<file path="config.mk">
export PLATFORM = asap7
export DESIGN_NAME = mem_wait_controller_flat
export DESIGN_NICKNAME = d
export VERILOG_FILES = /design/src/rtl/mem_wait_controller_pkg.sv /design/src/rtl/mem_wait_controller_if.sv /design/src/rtl/mem_wait_controller_data_sram.sv /design/src/rtl/mem_wait_controller.sv /design/src/flat_wrapper.sv
export SDC_FILE = /design/constraint.sdc
export NUM_CORES = 2
export LEC_CHECK = 0
export ABC_CLOCK_PERIOD_IN_PS = 430
export BUFFER_PORTS_ARGS = -buffer_cell BUFx2_ASAP7_75t_R
export CAP_MARGIN = 15
export CORE_ASPECT_RATIO = 1.5
export CORE_MARGIN = 1
export CORE_UTILIZATION = 41
export CORNER = BC
export DETAILED_ROUTE_END_ITERATION = 7
export GPL_TIMING_DRIVEN = 0
export REMOVE_ABC_BUFFERS = 1
export SLEW_MARGIN = 20
export SYNTH_ARGS = -nofsm -noshare
export SYNTH_HDL_FRONTEND = slang
export SYNTH_SLANG_ARGS = --single-unit
</file>
<file path="constraint.sdc">
# times in ps, capacitances in fF
create_clock -name clk -period 430 [get_ports clk]
set_clock_uncertainty 20 [all_clocks]
set_input_delay 21.5 -clock clk [delete_from_list [all_inputs] [get_ports clk]]
set_output_delay 21.5 -clock clk [all_outputs]
set_load 0.5 [all_outputs]
</file>
<file path="src/rtl/mem_wait_controller_pkg.sv">
// Shared types and address decoding for the wait-state data-memory stage.
// Imported by the controller; holds the FSM state enum and the byte-address to word-index mapping.
package arm_mem_pkg;

  typedef enum logic [1:0] {
    IDLE = 2'd0,
    WAIT = 2'd1,
    DONE = 2'd2
  } state_e;

  localparam int WAIT_CNT_W = 4;
  localparam int MAP_W      = 64;

  typedef struct packed {
    logic [MAP_W-1:0] word_idx;
    logic             in_range;
  } addr_map_t;

  // Offset from base wraps at addr_w bits, so addresses below the base land far out of range.
  function automatic addr_map_t map_address(
    input logic [MAP_W-1:0] addr,
    input logic [MAP_W-1:0] base,
    input int unsigned      addr_w,
    input int unsigned      depth,
    input int unsigned      data_w
  );
    logic [MAP_W-1:0] mask;
    logic [MAP_W-1:0] diff;
    int               shamt;
    addr_map_t        m;
    mask  = (addr_w >= MAP_W) ? '1 : ((MAP_W'(1) << addr_w) - MAP_W'(1));
    diff  = (addr - base) & mask;
    shamt = 0;
    for (int i = 0; i < 8; i++) begin
      if ((32'd1 << i) < (data_w / 8)) shamt = i + 1;
    end
    m.word_idx = diff >> shamt;
    m.in_range = m.word_idx < MAP_W'(depth);
    return m;
  endfunction

endpackage

</file>
<file path="src/rtl/mem_wait_controller_if.sv">
// Handshake between the EXE/MEM register (master) and the data-memory stage (slave).
// Request, address and store data flow in; read data and access status flow back.
interface mem_wait_controller_if #(
  parameter int DATA_W = 32,
  parameter int ADDR_W = 32
) ();
  logic              mem_r_en;
  logic              mem_w_en;
  logic [ADDR_W-1:0] address;
  logic [DATA_W-1:0] wdata;
  logic [DATA_W-1:0] rdata;
  logic              ready;
  logic              freeze;
  logic              err;

  modport master (
    output mem_r_en, mem_w_en, address, wdata,
    input  rdata, ready, freeze, err
  );

  modport slave (
    input  mem_r_en, mem_w_en, address, wdata,
    output rdata, ready, freeze, err
  );
endinterface

</file>
<file path="src/rtl/mem_wait_controller_data_sram.sv">
// Word store for the data-memory stage: synchronous write, asynchronous read, no reset.
// All access timing is decided by the controller that drives these ports.
module data_sram #(
  parameter int DATA_W = 32,
  parameter int DEPTH  = 64,
  parameter int IDX_W  = 6
) (
  input  logic              clk,
  input  logic              we_i,
  input  logic [IDX_W-1:0]  waddr_i,
  input  logic [DATA_W-1:0] wdata_i,
  input  logic [IDX_W-1:0]  raddr_i,
  output logic [DATA_W-1:0] rdata_o
);
  logic [DATA_W-1:0] mem_q [DEPTH];

  always_ff @(posedge clk) begin
    if (we_i) mem_q[waddr_i] <= wdata_i;
  end

  assign rdata_o = mem_q[raddr_i];
endmodule

</file>
<file path="src/rtl/mem_wait_controller.sv">
// Data-memory stage with WAIT_CYCLES extra access cycles; freezes the front of the pipeline while busy.
// WAIT_CYCLES == 0 collapses to a combinational-read, zero-stall memory.
module mem_wait_controller
  import arm_mem_pkg::*;
#(
  parameter int                DATA_W      = 32,
  parameter int                ADDR_W      = 32,
  parameter logic [ADDR_W-1:0] BASE_ADDR   = ADDR_W'(1024),
  parameter int                DEPTH       = 64,
  parameter int                WAIT_CYCLES = 3
) (
  input logic                  clk,
  input logic                  rst,
  mem_wait_controller_if.slave bus
);
  localparam int IDX_W = (DEPTH > 1) ? $clog2(DEPTH) : 1;

  addr_map_t         live_map;
  logic [IDX_W-1:0]  live_idx;
  logic              unused_idx_hi;
  logic              req;

  logic              sram_we;
  logic [IDX_W-1:0]  sram_waddr;
  logic [IDX_W-1:0]  sram_raddr;
  logic [DATA_W-1:0] sram_wdata;
  logic [DATA_W-1:0] sram_rdata;

  assign live_map      = map_address(MAP_W'(bus.address), MAP_W'(BASE_ADDR), ADDR_W, DEPTH, DATA_W);
  assign live_idx      = live_map.word_idx[IDX_W-1:0];
  assign unused_idx_hi = &{1'b0, live_map.word_idx[MAP_W-1:IDX_W]};
  assign req           = bus.mem_r_en | bus.mem_w_en;

  data_sram #(
    .DATA_W (DATA_W),
    .DEPTH  (DEPTH),
    .IDX_W  (IDX_W)
  ) u_sram (
    .clk     (clk),
    .we_i    (sram_we),
    .waddr_i (sram_waddr),
    .wdata_i (sram_wdata),
    .raddr_i (sram_raddr),
    .rdata_o (sram_rdata)
  );

  if (WAIT_CYCLES == 0) begin : g_bypass
    assign sram_we    = rst & bus.mem_w_en & live_map.in_range;
    assign sram_waddr = live_idx;
    assign sram_raddr = live_idx;
    assign sram_wdata = bus.wdata;
    assign bus.rdata  = (rst & live_map.in_range) ? sram_rdata : '0;
    assign bus.ready  = rst & req;
    assign bus.err    = rst & req & ~live_map.in_range;
    assign bus.freeze = 1'b0;
  end else begin : g_fsm
    state_e                state_q,    state_d;
    logic [WAIT_CNT_W-1:0] cnt_q,      cnt_d;
    logic                  is_write_q, is_write_d;
    logic [IDX_W-1:0]      idx_q,      idx_d;
    logic [DATA_W-1:0]     wdata_q,    wdata_d;
    logic                  in_range_q, in_range_d;
    logic [DATA_W-1:0]     rdata_q,    rdata_d;
    logic                  freeze_c;
    logic                  ready_c;
    logic                  err_c;
    logic                  last_wait;

    assign last_wait = (state_q == WAIT) && (cnt_q == '0);

    always_ff @(posedge clk or negedge rst) begin
      if (!rst) begin
        state_q    <= IDLE;
        cnt_q      <= '0;
        is_write_q <= 1'b0;
        idx_q      <= '0;
        wdata_q    <= '0;
        in_range_q <= 1'b0;
        rdata_q    <= '0;
      end else begin
        state_q    <= state_d;
        cnt_q      <= cnt_d;
        is_write_q <= is_write_d;
        idx_q      <= idx_d;
        wdata_q    <= wdata_d;
        in_range_q <= in_range_d;
        rdata_q    <= rdata_d;
      end
    end

    // Only IDLE samples the bus; WAIT and DONE run purely on the latched request.
    always_comb begin
      state_d    = state_q;
      cnt_d      = cnt_q;
      is_write_d = is_write_q;
      idx_d      = idx_q;
      wdata_d    = wdata_q;
      in_range_d = in_range_q;
      rdata_d    = rdata_q;
      unique case (state_q)
        IDLE: begin
          if (req) begin
            is_write_d = bus.mem_w_en;
            idx_d      = live_idx;
            wdata_d    = bus.wdata;
            in_range_d = live_map.in_range;
            cnt_d      = WAIT_CNT_W'(WAIT_CYCLES - 1);
            state_d    = WAIT;
          end
        end
        WAIT: begin
          if (cnt_q == '0) begin
            if (!is_write_q) rdata_d = in_range_q ? sram_rdata : '0;
            state_d = DONE;
          end else begin
            cnt_d = cnt_q - WAIT_CNT_W'(1);
          end
        end
        DONE:    state_d = IDLE;
        default: state_d = IDLE;
      endcase
    end

    always_comb begin
      freeze_c = 1'b0;
      ready_c  = 1'b0;
      err_c    = 1'b0;
      unique case (state_q)
        IDLE: freeze_c = req;
        WAIT: freeze_c = 1'b1;
        DONE: begin
          ready_c = 1'b1;
          err_c   = ~in_range_q;
        end
        default: freeze_c = 1'b0;
      endcase
    end

    assign sram_we    = last_wait & is_write_q & in_range_q;
    assign sram_waddr = idx_q;
    assign sram_raddr = idx_q;
    assign sram_wdata = wdata_q;

    assign bus.freeze = rst & freeze_c;
    assign bus.ready  = ready_c;
    assign bus.err    = err_c;
    assign bus.rdata  = rdata_q;
  end
endmodule

</file>
<file path="src/flat_wrapper.sv">
// flat-port wrapper written by rule: the top's interface ports become plain ports
module mem_wait_controller_flat import arm_mem_pkg::*;
#(
  parameter int                DATA_W      = 32,
  parameter int                ADDR_W      = 32,
  parameter logic [ADDR_W-1:0] BASE_ADDR   = ADDR_W'(1024),
  parameter int                DEPTH       = 64,
  parameter int                WAIT_CYCLES = 3
)
  (clk, rst, bus_mem_r_en, bus_mem_w_en, bus_address, bus_wdata, bus_rdata, bus_ready, bus_freeze, bus_err);
  mem_wait_controller_if #(.DATA_W(DATA_W), .ADDR_W(ADDR_W)) bus_i ();
  input logic clk;
  input logic rst;
  input wire logic [$bits(bus_i.mem_r_en)-1:0] bus_mem_r_en;
  input wire logic [$bits(bus_i.mem_w_en)-1:0] bus_mem_w_en;
  input wire logic [$bits(bus_i.address)-1:0] bus_address;
  input wire logic [$bits(bus_i.wdata)-1:0] bus_wdata;
  output wire logic [$bits(bus_i.rdata)-1:0] bus_rdata;
  output wire logic [$bits(bus_i.ready)-1:0] bus_ready;
  output wire logic [$bits(bus_i.freeze)-1:0] bus_freeze;
  output wire logic [$bits(bus_i.err)-1:0] bus_err;
  assign bus_i.mem_r_en = bus_mem_r_en;
  assign bus_i.mem_w_en = bus_mem_w_en;
  assign bus_i.address = bus_address;
  assign bus_i.wdata = bus_wdata;
  assign bus_rdata = bus_i.rdata;
  assign bus_ready = bus_i.ready;
  assign bus_freeze = bus_i.freeze;
  assign bus_err = bus_i.err;
  mem_wait_controller #(.DATA_W(DATA_W), .ADDR_W(ADDR_W), .BASE_ADDR(BASE_ADDR), .DEPTH(DEPTH), .WAIT_CYCLES(WAIT_CYCLES)) u_core (.clk(clk), .rst(rst), .bus(bus_i));
endmodule
</file>
<file path="asap7_excerpts/config.mk">
# Some lines of asap7/config.mk
# The design's config.mk overrides what is set with ?=.
export DONT_USE_CELLS          = *x1p*_ASAP7* *xp*_ASAP7*
export DONT_USE_CELLS          += SDF* ICG*
export MIN_ROUTING_LAYER       ?= M2
export MIN_CLK_ROUTING_LAYER   ?= M4
export MAX_ROUTING_LAYER       ?= M7
</file>
<file path="asap7_excerpts/tech.lef">
# Some lines of asap7/lef/asap7_tech_1x_201209.lef
LAYER M2
  TYPE ROUTING ;
  DIRECTION HORIZONTAL ;
  WIDTH 0.018 ;
  PITCH 0.045 0.036 ;
END M2
LAYER M3
  TYPE ROUTING ;
  DIRECTION VERTICAL ;
  PITCH 0.036 ;
  WIDTH 0.018 ;
END M3
LAYER M4
  TYPE ROUTING ;
  DIRECTION HORIZONTAL ;
  PITCH 0.048 ;
  WIDTH 0.024 ;
END M4
LAYER M5
  TYPE ROUTING ;
  DIRECTION VERTICAL ;
  PITCH 0.048 ;
  WIDTH 0.024 ;
END M5
LAYER M6
  TYPE ROUTING ;
  DIRECTION HORIZONTAL ;
  PITCH 0.064 ;
  WIDTH 0.032 ;
END M6
LAYER M7
  TYPE ROUTING ;
  DIRECTION VERTICAL ;
  PITCH 0.064 ;
  WIDTH 0.032 ;
  TYPE ROUTING ;
  DIRECTION VERTICAL ;
END M7
# Some lines of asap7/lef/asap7sc7p5t_28_R_1x_220121a.lef
SITE asap7sc7p5t
  CLASS CORE ;
  SIZE 0.054 BY 0.270 ;
END asap7sc7p5t
</file>
<file path="asap7_excerpts/setRC.tcl">
# Some lines of asap7/setRC.tcl
# kohm/um and fF/um, for estimates until the routed wires are extracted.
set_layer_rc -layer M2 -resistance 4.62311E-02 -capacitance 1.84542E-01
set_layer_rc -layer M3 -resistance 3.63251E-02 -capacitance 1.53955E-01
set_layer_rc -layer M4 -resistance 2.03083E-02 -capacitance 1.89434E-01
set_layer_rc -layer M5 -resistance 1.93005E-02 -capacitance 1.71593E-01
set_layer_rc -layer M6 -resistance 1.18619E-02 -capacitance 1.76146E-01
set_layer_rc -layer M7 -resistance 1.25311E-02 -capacitance 1.47030E-01
set_wire_rc -signal -resistance 3.23151E-02 -capacitance 1.73323E-01
set_wire_rc -clock -resistance 5.13971E-02 -capacitance 1.44549E-01
</file>
<file path="asap7_excerpts/cells.lib">
/* Excerpt of the cell library that the flow read, with its values unchanged. It holds, for a
   selection of cell families, the type with the most total area after synthesis. Some cells of the
   worst setup path after layout are included. Some of that path's arcs have their delay table, in
   full. Where several tables fit an arc's edges, the slowest sets its delay; tables that set no
   delay on this path are left out. The other tables are samples, cut to their first index points.
   Units and nominal conditions, the same in each file, are given once. Everything else is left out.
   */
/* asap7/lib/NLDM/asap7sc7p5t_AO_RVT_FF_nldm_211120.lib.gz */
library (asap7sc7p5t_AO_RVT_FF_nldm_211120) {
  delay_model : table_lookup;
  capacitive_load_unit (1,ff);
  leakage_power_unit : "1pW";
  time_unit : "1ps";
  voltage_unit : "1V";
  nom_temperature : 0;
  nom_voltage : 0.77;
  operating_conditions (PVT_0P77V_0C) {
    process : 1;
    temperature : 0;
    voltage : 0.77;
  }
  lu_table_template (delay_template_7x7_x1) {
    variable_1 : input_net_transition;
    variable_2 : total_output_net_capacitance;
  }
  cell (AOI21x1_ASAP7_75t_R) {
    area : 0.11664;
    leakage_power () {
      value : 80.7926;
    }
    pin (Y) {
      direction : output;
      function : "(!A1 * !B) + (!A2 * !B)";
    }
    pin (A1) {
      direction : input;
      capacitance : 1.23979;
    }
    pin (A2) {
      direction : input;
      capacitance : 1.08977;
    }
    pin (B) {
      direction : input;
      capacitance : 1.24162;
    }
  }
  cell (AOI221x1_ASAP7_75t_R) {
    area : 0.20412;
    pin (Y) {
      direction : output;
      function : "(!A1 * !B1 * !C) + (!A1 * !B2 * !C) + (!A2 * !B1 * !C) + (!A2 * !B2 * !C)";
      timing () {
        related_pin : "C";
        timing_sense : negative_unate;
        timing_type : combinational;
        when : "(A1 * !A2 * B1 * !B2)";
        cell_rise (delay_template_7x7_x1) {
          index_1 ("5, 10, 20, 40, 80, 160, 320");
          index_2 ("0.72, 1.44, 2.88, 5.76, 11.52, 23.04, 46.08");
          values ( \
            "9.08972, 11.8567, 17.3633, 28.2706, 49.9858, 93.3786, 180.124", \
            "10.4051, 13.2235, 18.7567, 29.6248, 51.3288, 94.7157, 181.441", \
            "12.9565, 16.1391, 21.6599, 32.5438, 54.2809, 97.6553, 184.296", \
            "16.26, 20.4047, 27.2505, 38.5289, 60.321, 103.505, 190.081", \
            "20.5497, 25.7878, 34.6086, 49.2593, 72.6065, 115.832, 202.237", \
            "25.7076, 32.5381, 44.0489, 63.0084, 92.9748, 140.279, 226.558", \
            "32.2292, 41.0209, 55.8212, 80.582, 119.49, 180.337, 276.027" \
          );
        }
      }
    }
    pin (A1) {
      direction : input;
      capacitance : 0.975663;
    }
    pin (A2) {
      direction : input;
      capacitance : 0.929709;
    }
    pin (B1) {
      direction : input;
      capacitance : 0.978058;
    }
    pin (B2) {
      direction : input;
      capacitance : 0.937198;
    }
    pin (C) {
      direction : input;
      capacitance : 0.953341;
    }
  }
}
/* asap7/lib/NLDM/asap7sc7p5t_INVBUF_RVT_FF_nldm_220122.lib.gz */
library (asap7sc7p5t_INVBUF_RVT_FF_nldm_211120) {
  cell (BUFx2_ASAP7_75t_R) {
    area : 0.0729;
    leakage_power () {
      value : 86.9786;
    }
    pin (Y) {
      direction : output;
      function : "A";
    }
    pin (A) {
      direction : input;
      capacitance : 0.577042;
    }
  }
}
/* asap7/lib/NLDM/asap7sc7p5t_SIMPLE_RVT_FF_nldm_211120.lib.gz */
library (asap7sc7p5t_SIMPLE_RVT_FF_nldm_250407) {
  lu_table_template (delay_template_7x7) {
    variable_1 : input_net_transition;
    variable_2 : total_output_net_capacitance;
  }
  cell (AND2x2_ASAP7_75t_R) {
    area : 0.08748;
    cell_leakage_power : 91.3895;
    leakage_power () {
      value : 91.3895;
    }
    pin (Y) {
      direction : output;
      function : "(A * B)";
    }
    pin (A) {
      direction : input;
      capacitance : 0.565527;
    }
    pin (B) {
      direction : input;
      capacitance : 0.577011;
    }
  }
  cell (AND2x4_ASAP7_75t_R) {
    area : 0.1458;
    pin (Y) {
      direction : output;
      function : "(A * B)";
      timing () {
        related_pin : "A";
        timing_sense : positive_unate;
        timing_type : combinational;
        cell_fall (delay_template_7x7) {
          index_1 ("5, 10, 20, 40, 80, 160, 320");
          index_2 ("2.88, 5.76, 11.52, 23.04, 46.08, 92.16, 184.32");
          values ( \
            "14.2719, 16.503, 20.3198, 27.2873, 40.8339, 67.7244, 121.445", \
            "15.9704, 18.202, 22.021, 29.0008, 42.5508, 69.4393, 123.17", \
            "19.2737, 21.5035, 25.3264, 32.3034, 45.8536, 72.7428, 126.48", \
            "24.3851, 26.717, 30.6194, 37.6596, 51.2071, 78.1241, 131.834", \
            "31.6507, 34.1595, 38.2088, 45.3328, 58.9173, 85.8292, 139.525", \
            "42.1479, 44.9063, 49.266, 56.5501, 70.1588, 97.037, 150.771", \
            "57.9601, 61.1127, 65.9182, 73.6044, 87.3246, 114.126, 167.777" \
          );
        }
      }
    }
    pin (A) {
      direction : input;
      capacitance : 1.12829;
    }
    pin (B) {
      direction : input;
      capacitance : 1.0873;
    }
  }
}
/* asap7/lib/NLDM/asap7sc7p5t_SEQ_RVT_FF_nldm_220123.lib */
library (asap7sc7p5t_SEQ_RVT_FF_nldm_220123) {
  power_lut_template (passive_power_template_7x1) {
    variable_1 : input_transition_time;
  }
  cell (DFFHQNx1_ASAP7_75t_R) {
    area : 0.2916;
    leakage_power () {
      value : 150.698;
    }
    pin (QN) {
      direction : output;
      function : "IQN";
    }
    pin (CLK) {
      direction : input;
      capacitance : 0.52201;
      internal_power () {
        when : "(!D * !QN)";
        fall_power (passive_power_template_7x1) {
          index_1 ("5, 10");
          values ( \
            "0.729938, 0.724046" \
          );
        }
      }
    }
    pin (D) {
      direction : input;
      capacitance : 0.62135;
    }
    ff (IQN,IQNN) {
      clocked_on : "CLK";
      next_state : "!D";
    }
  }
}
</file>
## Word-level counts from Yosys, hierarchy flattened

Memory sizes are Yosys's and may differ from the RTL's.
Cells that the tools add are included.

- Bits in registers: 78
- RAM bits: 2,048
- Bits of input ports: 68
- Output and inout port bits: 35
- Word-level logic and storage cells: 42
- Memories: 1

Memory list:

| name | words | bits a word | read ports | clocked after memory_dff | write ports | line | source |
|---|---|---|---|---|---|---|---|
| u_core.u_sram.mem_q | 64 | 32 | 1 | 0 | 1 | mem_wait_controller_data_sram.sv:15 | `logic [DATA_W-1:0] mem_q [DEPTH];` |

- Add/sub/neg operators: 2
- Order comparisons: 1
- Equality and inequality tests: 5
- Mux-type cells: 12
- Bitwise operators: 6
- Reduce and logical (&&, ||, !) cells: 8

Operator list:

| operator | number |
|---|---|
| 32-bit 2-to-1 mux | 1 |
| 32-bit by 11-bit subtractor with 32-bit output (second input constant) | 1 |
| 30-bit by 7-bit < comparator with 1-bit output (second input constant) | 1 |
| 4-bit 2-to-1 mux | 2 |
| 4-bit case mux with 2 select lines | 1 |
| 3-bit AND reduction | 2 |
| 4-bit zero test | 1 |
| 1-bit 2-to-1 mux | 4 |
| 2-bit 2-to-1 mux | 2 |
| 2-bit inequality test (second input constant) | 2 |
| 2-bit case mux with 2 select lines | 1 |
| 2-bit AND reduction | 2 |
| 4-bit by 1-bit subtractor with 4-bit output (second input constant) | 1 |
| 1-bit AND | 3 |
| 2-bit by 1-bit equality test with 1-bit output (second input constant) | 1 |
| 2-bit equality test (second input constant) | 1 |
| 2-bit zero test | 1 |
| 2-bit by 1-bit inequality test with 1-bit output (second input constant) | 1 |
| 1-bit NOT | 2 |
| 1-bit case mux with 2 select lines | 1 |
| 2-bit nonzero test | 1 |
| 1-bit logical AND | 1 |
| 1-bit bitwise OR | 1 |

## Depth between registers and ports, before layout

- Depth in word-level cells: 6
- Mapped depth: 12
- Mapped depth without buffers: 7

## Cells and area by module

A second synthesis with hierarchy kept.

- Cell total of the unflattened synthesis: 11,055
- Area total of the unflattened synthesis: 1,409.026 µm²

By module, submodules not included:

| module | times used | cells each | area each (µm²) |
|---|---|---|---|
| data_sram | 1 | 10,683 | 1,355.488 |
| mem_wait_controller | 1 | 372 | 53.538 |

## Worst setup path after synthesis

No wires, ideal clock.

- Kind: reg2reg
- From: register u_core.g_fsm.cnt_q[0]
- To: memory u_core.u_sram.mem_q[43][12]
- Arrival: 245.4 ps
- Path slack: 149.5 ps
- Stages on the path, launching flop included: 10
- Period minus slack after synthesis: 280.5 ps
- Cells stage by stage: DFFASRHQNx1 AND3x1 AND4x1 NAND2x1 BUFx6f OR3x2 BUFx12f NOR2x2 BUFx3 OA21x2

- Cells in the longest elaborated chain, start to end: 6

RTL lines:

| element | line | source |
|---|---|---|
| from (decl) | mem_wait_controller.sv:58 | `logic [WAIT_CNT_W-1:0] cnt_q, cnt_d;` |
| from (signal assigned) | mem_wait_controller.sv:82 | `cnt_q <= cnt_d;` |
| 4-bit zero test | mem_wait_controller.sv:69 | `assign last_wait = (state_q == WAIT) && (cnt_q == '0);` |
| 1-bit logical AND | mem_wait_controller.sv:69 |  |
| 1-bit AND (2 in a row) | mem_wait_controller.sv:139 | `assign sram_we = last_wait & is_write_q & in_range_q;` |
| 1-bit 2-to-1 mux | mem_wait_controller_data_sram.sv:18 | `if (we_i) mem_q[waddr_i] <= wdata_i;` |
| 1-bit 2-to-1 mux (implied by the code) | mem_wait_controller_data_sram.sv:18 |  |
| to (decl) | mem_wait_controller_data_sram.sv:15 |  |

Every way passes these cells.

## Worst setup path after layout

- From: register u_core.g_fsm.idx_q[1]
- To: register u_core.g_fsm.rdata_q[26] (netlist: u_core.bus.rdata[26])

- Cells in the longest elaborated chain, start to end: 2

RTL lines:

| element | line | source |
|---|---|---|
| from (decl) | mem_wait_controller.sv:60 | `logic [IDX_W-1:0] idx_q, idx_d;` |
| from (signal assigned) | mem_wait_controller.sv:84 | `idx_q <= idx_d;` |
| memory 64 x 32 bit | -- |  |
| 32-bit 2-to-1 mux | mem_wait_controller.sv:113 | `if (!is_write_q) rdata_d = in_range_q ? sram_rdata : '0;` |
| to (signal assigned) | mem_wait_controller.sv:87 | `rdata_q <= rdata_d;` |
| to (decl) | mem_wait_controller.sv:63 | `logic [DATA_W-1:0] rdata_q, rdata_d;` |

Every way passes these cells.
A chain may end at the register's enable or synchronous reset.

## Use of the excerpt's cells after synthesis

Instances and area:

| cell type | number | area (µm²) |
|---|---|---|
| DFFHQNx1 | 2,048 | 597.197 |
| AOI21x1 | 1,849 | 215.667 |
| AND2x2 | 1,380 | 120.722 |
| BUFx2 | 983 | 71.661 |
| AND2x4 | 4 | 0.583 |
| AOI221x1 | 2 | 0.408 |
| other types (41) | 4,117 | 431.131 |
| total | 10,383 | 1,437.369 |

## Cell delays on the worst setup path of the routed design

Loads are pin plus wire capacitance. Wire resistance can move a delay away from a plain table lookup.

- Kind: reg2reg
- Clock arrival at the launching flip-flop: 90.8 ps

Arc by arc:

| cell type | arc | edge in and out | input wire delay (ps) | input slew (ps) | output load (fF) | arc delay (ps) | output arrival (ps) |
|---|---|---|---|---|---|---|---|
| DFFASRHQNx1 | CLK->QN | rise->rise | 0.0 | 15.4 | 2.68 | 48.4 | 139.2 |
| BUFx6f | A->Y | rise->rise | 0.2 | 26.4 | 8.35 | 18.4 | 157.8 |
| BUFx12f | A->Y | rise->rise | 2.7 | 15.6 | 13.58 | 14.3 | 174.9 |
| BUFx16f | A->Y | rise->rise | 13.4 | 43.1 | 13.46 | 22.6 | 210.8 |
| CKINVDCx16 | A->Y | rise->fall | 5.7 | 21.8 | 5.46 | 6.9 | 223.5 |
| BUFx6f | A->Y | fall->fall | 0.5 | 7.3 | 33.89 | 19.9 | 243.8 |
| BUFx16f | A->Y | fall->fall | 12.4 | 51.7 | 39.78 | 26.5 | 282.7 |
| AND2x4 | A->Y | fall->fall | 53.1 | 168.5 | 3.55 | 43.5 | 379.3 |
| AO33x2 | A3->Y | fall->fall | 0.3 | 12.6 | 1.10 | 31.6 | 411.3 |
| AOI221x1 | C->Y | fall->rise | 0.1 | 10.9 | 2.35 | 16.8 | 428.2 |
| OA222x2 | C1->Y | rise->rise | 0.7 | 29.2 | 5.38 | 34.7 | 463.6 |
| AND4x2 | B->Y | rise->rise | 3.2 | 29.0 | 3.47 | 33.8 | 500.6 |
| OAI22x1 | B2->Y | rise->fall | 0.8 | 19.2 | 0.80 | 9.4 | 510.9 |

- Arrival: 510.9 ps
- Data required time: 490.3 ps
- Path slack: -20.6 ps

==> qor_table.md <==
| Stage | Parameter | Value |
|:---|:---|:---|
| floorplanning | Overall die height | 74.52 microns |
| clock network | Skew-Pair Late Insertion Delay | 97 ps |
| logic synthesis | Area share of the largest cell type after synthesis | 41.55% |
| floorplanning | Placement row count | 268 |
| outcome | Failing checks | negative setup slack |
| placement | Placed cells | 10499 |
| placement | Post-DP HPWL | 30490 microns |
| grt | Global routing usage summed across all routing layers | 15.86% |
| clock network | Clock tree from TritonCTS | done |
| power | Leakage | 1.217 uW |
| grt | Number of global-route vias before repair | 93606 |
| sta | Sum Neg Setup Slack | -196.7 ps |
| setup path | Element type at the critical path start | flip-flop |
| floorplanning | Die outline area | 3751 sq um |
| drt | Overall routed net length | 52430 microns |
| logic synthesis | Ys Warns | 1 |
| grt | Maximum number of pins on one net before global-route repair | 76 |
| final layout | Net count reported at finish | 10762 |
| logic synthesis | Number of synthesized register bits | 2126 |
| sta | Final-report max-slew violation count | 0 |
| sta | Max-Slew Margin vs Limit | 22.78% |
| logic synthesis | Post-Syn Area | 1437 sq um |
| placement | Buffers on Ports | 100 |
| floorplanning | I/O pin count | 103 |
| clock network | H-tree levels | 3 |
| outcome | Outcome | finished with violations |
| sta | Unrepaired setup endpoints after global routing | yes |
| logic synthesis | Sequential cell area fraction in the yosys report | 43.61% |
| final layout | Most common cell after layout, fill and taps aside | DFFHQNx1 |
| sta | Final count of negative-setup-slack endpoints | 66 |
| worst hold path | Path type of the worst min-delay path | flip-flop to flip-flop |
| worst hold path | Startpoint of the tightest hold check path | u_core.u_sram.mem_q[40][11]$_DFFE_PP_ |
| drt | Topmost layer with routed signal wires | M7 |
| sta | Hold_ws | 15.00 ps |
| setup path | Longest individual stage delay on the worst path | 48 ps |
| grt | Remaining global-route overflow | 0 |
| setup path | Data required time at the worst endpoint | 490 ps |
| sta | Least setup slack across all paths after layout | -20.64 ps |
| final layout | # diodes | 0 |
| sta | Share of the cycle needed by the critical path after routing | 104.8% |
| final layout | Share of cells above drive strength 1 | 35.63% |
| job | Number of violations of the max-capacitance limit | 0 |
| floorplanning | Core box area | 3493 sq um |
| power | Worst IR drop on VDD | 0.007618 V |
| setup path | Reg-to-reg critical path startpoint | u_core.g_fsm.idx_q[1]$_DFFE_PN0P_ |
| floorplanning | Starting density of the core | 41.15% |
| drt | Length of the first detailed-routing pass in iterations | 6 |
| final layout | Highest-count cells in the layout ignoring fill and taps | 2048 x DFFHQNx1, 1849 x AOI21x1, 1343 x AND2x2 |
| logic synthesis | Biggest area contributors in the synthesized netlist | DFFHQNx1 42%, AOI21x1 15%, AND2x2 8.4% |
| setup path | Critical Setup Path Class | flip-flop to flip-flop |
| logic synthesis | Count of mapped cells out of synthesis | 10383 |
| placement | Placer congestion estimate | 0.5918 |
| clock network | Number of clock buffers inserted by TritonCTS | 97 |
| drt | Post-detailed-route wirelength per cell | 4.580 microns |
| final layout | Final cell count without fillers | 11447 |
| setup path | Biggest fanout along the worst timing path | 33 |
| power | Power per standard cell area | 17360 nW/um^2 |
| drt | M2 wire length | 15750 microns |
| sta | Minimum period implied by the final worst setup slack | 450.6 ps |
| sta | Actual transition at the worst max-transition pin | 247.1 ps |
| logic synthesis | Number of unique standard cell types used by synthesis | 47 |
| floorplanning | Chip Width | 50.34 microns |
| clock network | Clock root cell | BUFx16f |
| sta | Highest Clock Rate | 2219 MHz |
| clock network | Clock Path Buffers | 3 |
| setup path | Launch point of the worst path | u_core.g_fsm.idx_q[1]$_DFFE_PN0P_ |
| drt | Sum of M3 wire segment lengths after detailed routing | 26990 microns |
| placement | Worst slack at placement | -366.5 ps |
| final layout | Utilization after layout | 46.29% |
| drt | Vias per cell | 9.680 |
| grt | Wire length of the first global-routing pass | 69250 microns |
| drt | DRC | 0 |
| drt | M4 WL post-DR | 6333 microns |
| drt | Number of vias after detailed routing | 110803 |
| setup path | Register-to-register path setup slack | -21 ps |
| setup path | Sequence of cells on the critical path | BUFx6f, BUFx12f, BUFx16f, CKINVDCx16, BUFx6f, BUFx16f, AND2x4, AO33x2, AOI221x1, OA222x2, AND4x2, OAI22x1 |
| setup path | Endpoint class of the critical path | flip-flop |
| logic synthesis | Most instantiated flip-flop cell in the synthesis netlist | DFFHQNx1 |
| setup path | Crit path arrival time | 511 ps |
| logic synthesis | FFs w/ async S/R, synth | 3.669% |
| drt | Number of nets still failing antenna checks after routing | 0 |
| logic synthesis | Mean area per synthesized cell | 0.1384 sq um |
| sta | Final Hold Fails | 0 |
| drt | DRC violation total after the first TritonRoute iteration | 2734 |
| logic synthesis | Largest area contributor in the synthesized netlist | DFFHQNx1 |
| final layout | Synth-to-Final Area Change | 12.51% |
| clock network | Clock sinks | 2126 |
| setup path | Critical Path Slowest Stage Cell | DFFASRHQNx1 |
| clock network | Clock-pin slew on the worst setup and hold paths | 17 ps |
[Yosys cell counts (2+ instances only)]
cell            n
AO21x1        400
OR4x1          71
OA22x2        105
INVx2           3
AND4x1          7
OA33x2         16
DFFHQNx1     2048
AO32x1          8
DFFASRHQNx1    78
OR2x2          50
AND3x1        865
NOR2x2         11
OAI22x1       342
AO222x2        20
OR2x6           2
BUFx4f         16
BUFx2         983
OR5x1           7
OA21x2        392
AND2x2       1380
AOI221x1        2
AND2x4          4
AOI22x1         3
AOI21x1      1849
OA31x2          5
BUFx3         129
OA221x2         3
OA222x2        56
NAND3x1         2
AO221x1       158
OR3x1          94
NAND2x2         2
NAND2x1       486
INVx1         361
AO22x1         54
BUFx6f         14
OAI21x1        39
OA211x2       221
NOR2x1         89
[metrics by stage]
stage / cell area, sq um / total power, uW
after floorplan: 1354 / 13800
final: 1617 / 28080
after global routing: 1617 / 28340
after global placement: 1380 / 14320
after detailed placement: 1480 / 20180
after CTS: 1605 / 27570
[what timing repair did]
action / CTS / global route
endpoints found under the hold margin: 123 / 0
setup endpoints to repair: 2077 / 1365
setup buffers: 206 / 94
hold buffers: 375 / 0
pin swaps: 88 / 73
resized for setup: 211 / 59
cloned: 82 / 27
[path summary, 6_finish.rpt]
kind / cells after the start / endpoint
max: 12 / u_core.bus.rdata[26]$_DFFE_PN0P_
max in group asynchronous: 11 / u_core.g_fsm.state_q[1]$_DFFE_PN0P_
max reg2reg: 12 / u_core.bus.rdata[26]$_DFFE_PN0P_
min in group asynchronous: 11 / u_core.bus.rdata[1]$_DFFE_PN0P_
min reg2reg: 1 / u_core.u_sram.mem_q[40][11]$_DFFE_PP_
min: 1 / u_core.u_sram.mem_q[40][11]$_DFFE_PP_
[metal layers]
metal / global-route usage (%) / up-vias
M1: - / 36502
M2: 31.73 / 64087
M3: 34.86 / 9086
M4: 4.061 / 1089
M5: 6.086 / 29
M6: 0.1480 / 10
M7: 0.1401 / -
[registers in the layout (all words and copies together) (netlist names)]
name                     flops
u_core.u_sram.mem_q       2048
u_core.g_fsm.in_range_q      1
u_core.bus.rdata            32
u_core.g_fsm.state_q         2
u_core.g_fsm.idx_q           6
u_core.g_fsm.cnt_q           4
u_core.g_fsm.wdata_q        32
u_core.g_fsm.is_write_q      1
[worst max-delay path: cells and delay by family (launching register included)]
kind	cells	cell delay, ps
AO/OA/AOI/OAI	4	93
buffers and inverters	6	109
flip-flops	1	48
AND/OR/NAND/NOR	2	77
[cells by family after synthesis]
| family | synth area share [%] |
|---|---|
| AND/OR/NAND/NOR | 18.89 |
| adder cells (fa/ha/maj) | 0.009129 |
| buffers and inverters | 7.171 |
| other | 0.003043 |
| flip-flops | 43.61 |
| AO/OA/AOI/OAI | 30.32 |
[power by group]
part           internal, uW  switching, uW
sequential             7490            274
clock                  3720           2750
combinational          5830           8000
[area by class of cell]
| class | instances | area, sq um |
|---|---|---|
| Clock buffer | 155 | 53.23 |
| Clock inverter | 26 | 2.697 |
| Fill cell | 15663 | 1876 |
| Inverter | 364 | 17.12 |
| Multi-Input combinational cell | 6808 | 724.3 |
| Sequential cell | 2126 | 626.8 |
| Tap cell | 671 | 19.57 |
| Tie cell | 78 | 3.412 |
| Timing Repair Buffer | 1212 | 169.2 |
| Timing Repair inverter | 7 | 0.8165 |
No activity file was read; power rests on OpenSTA's default activity.
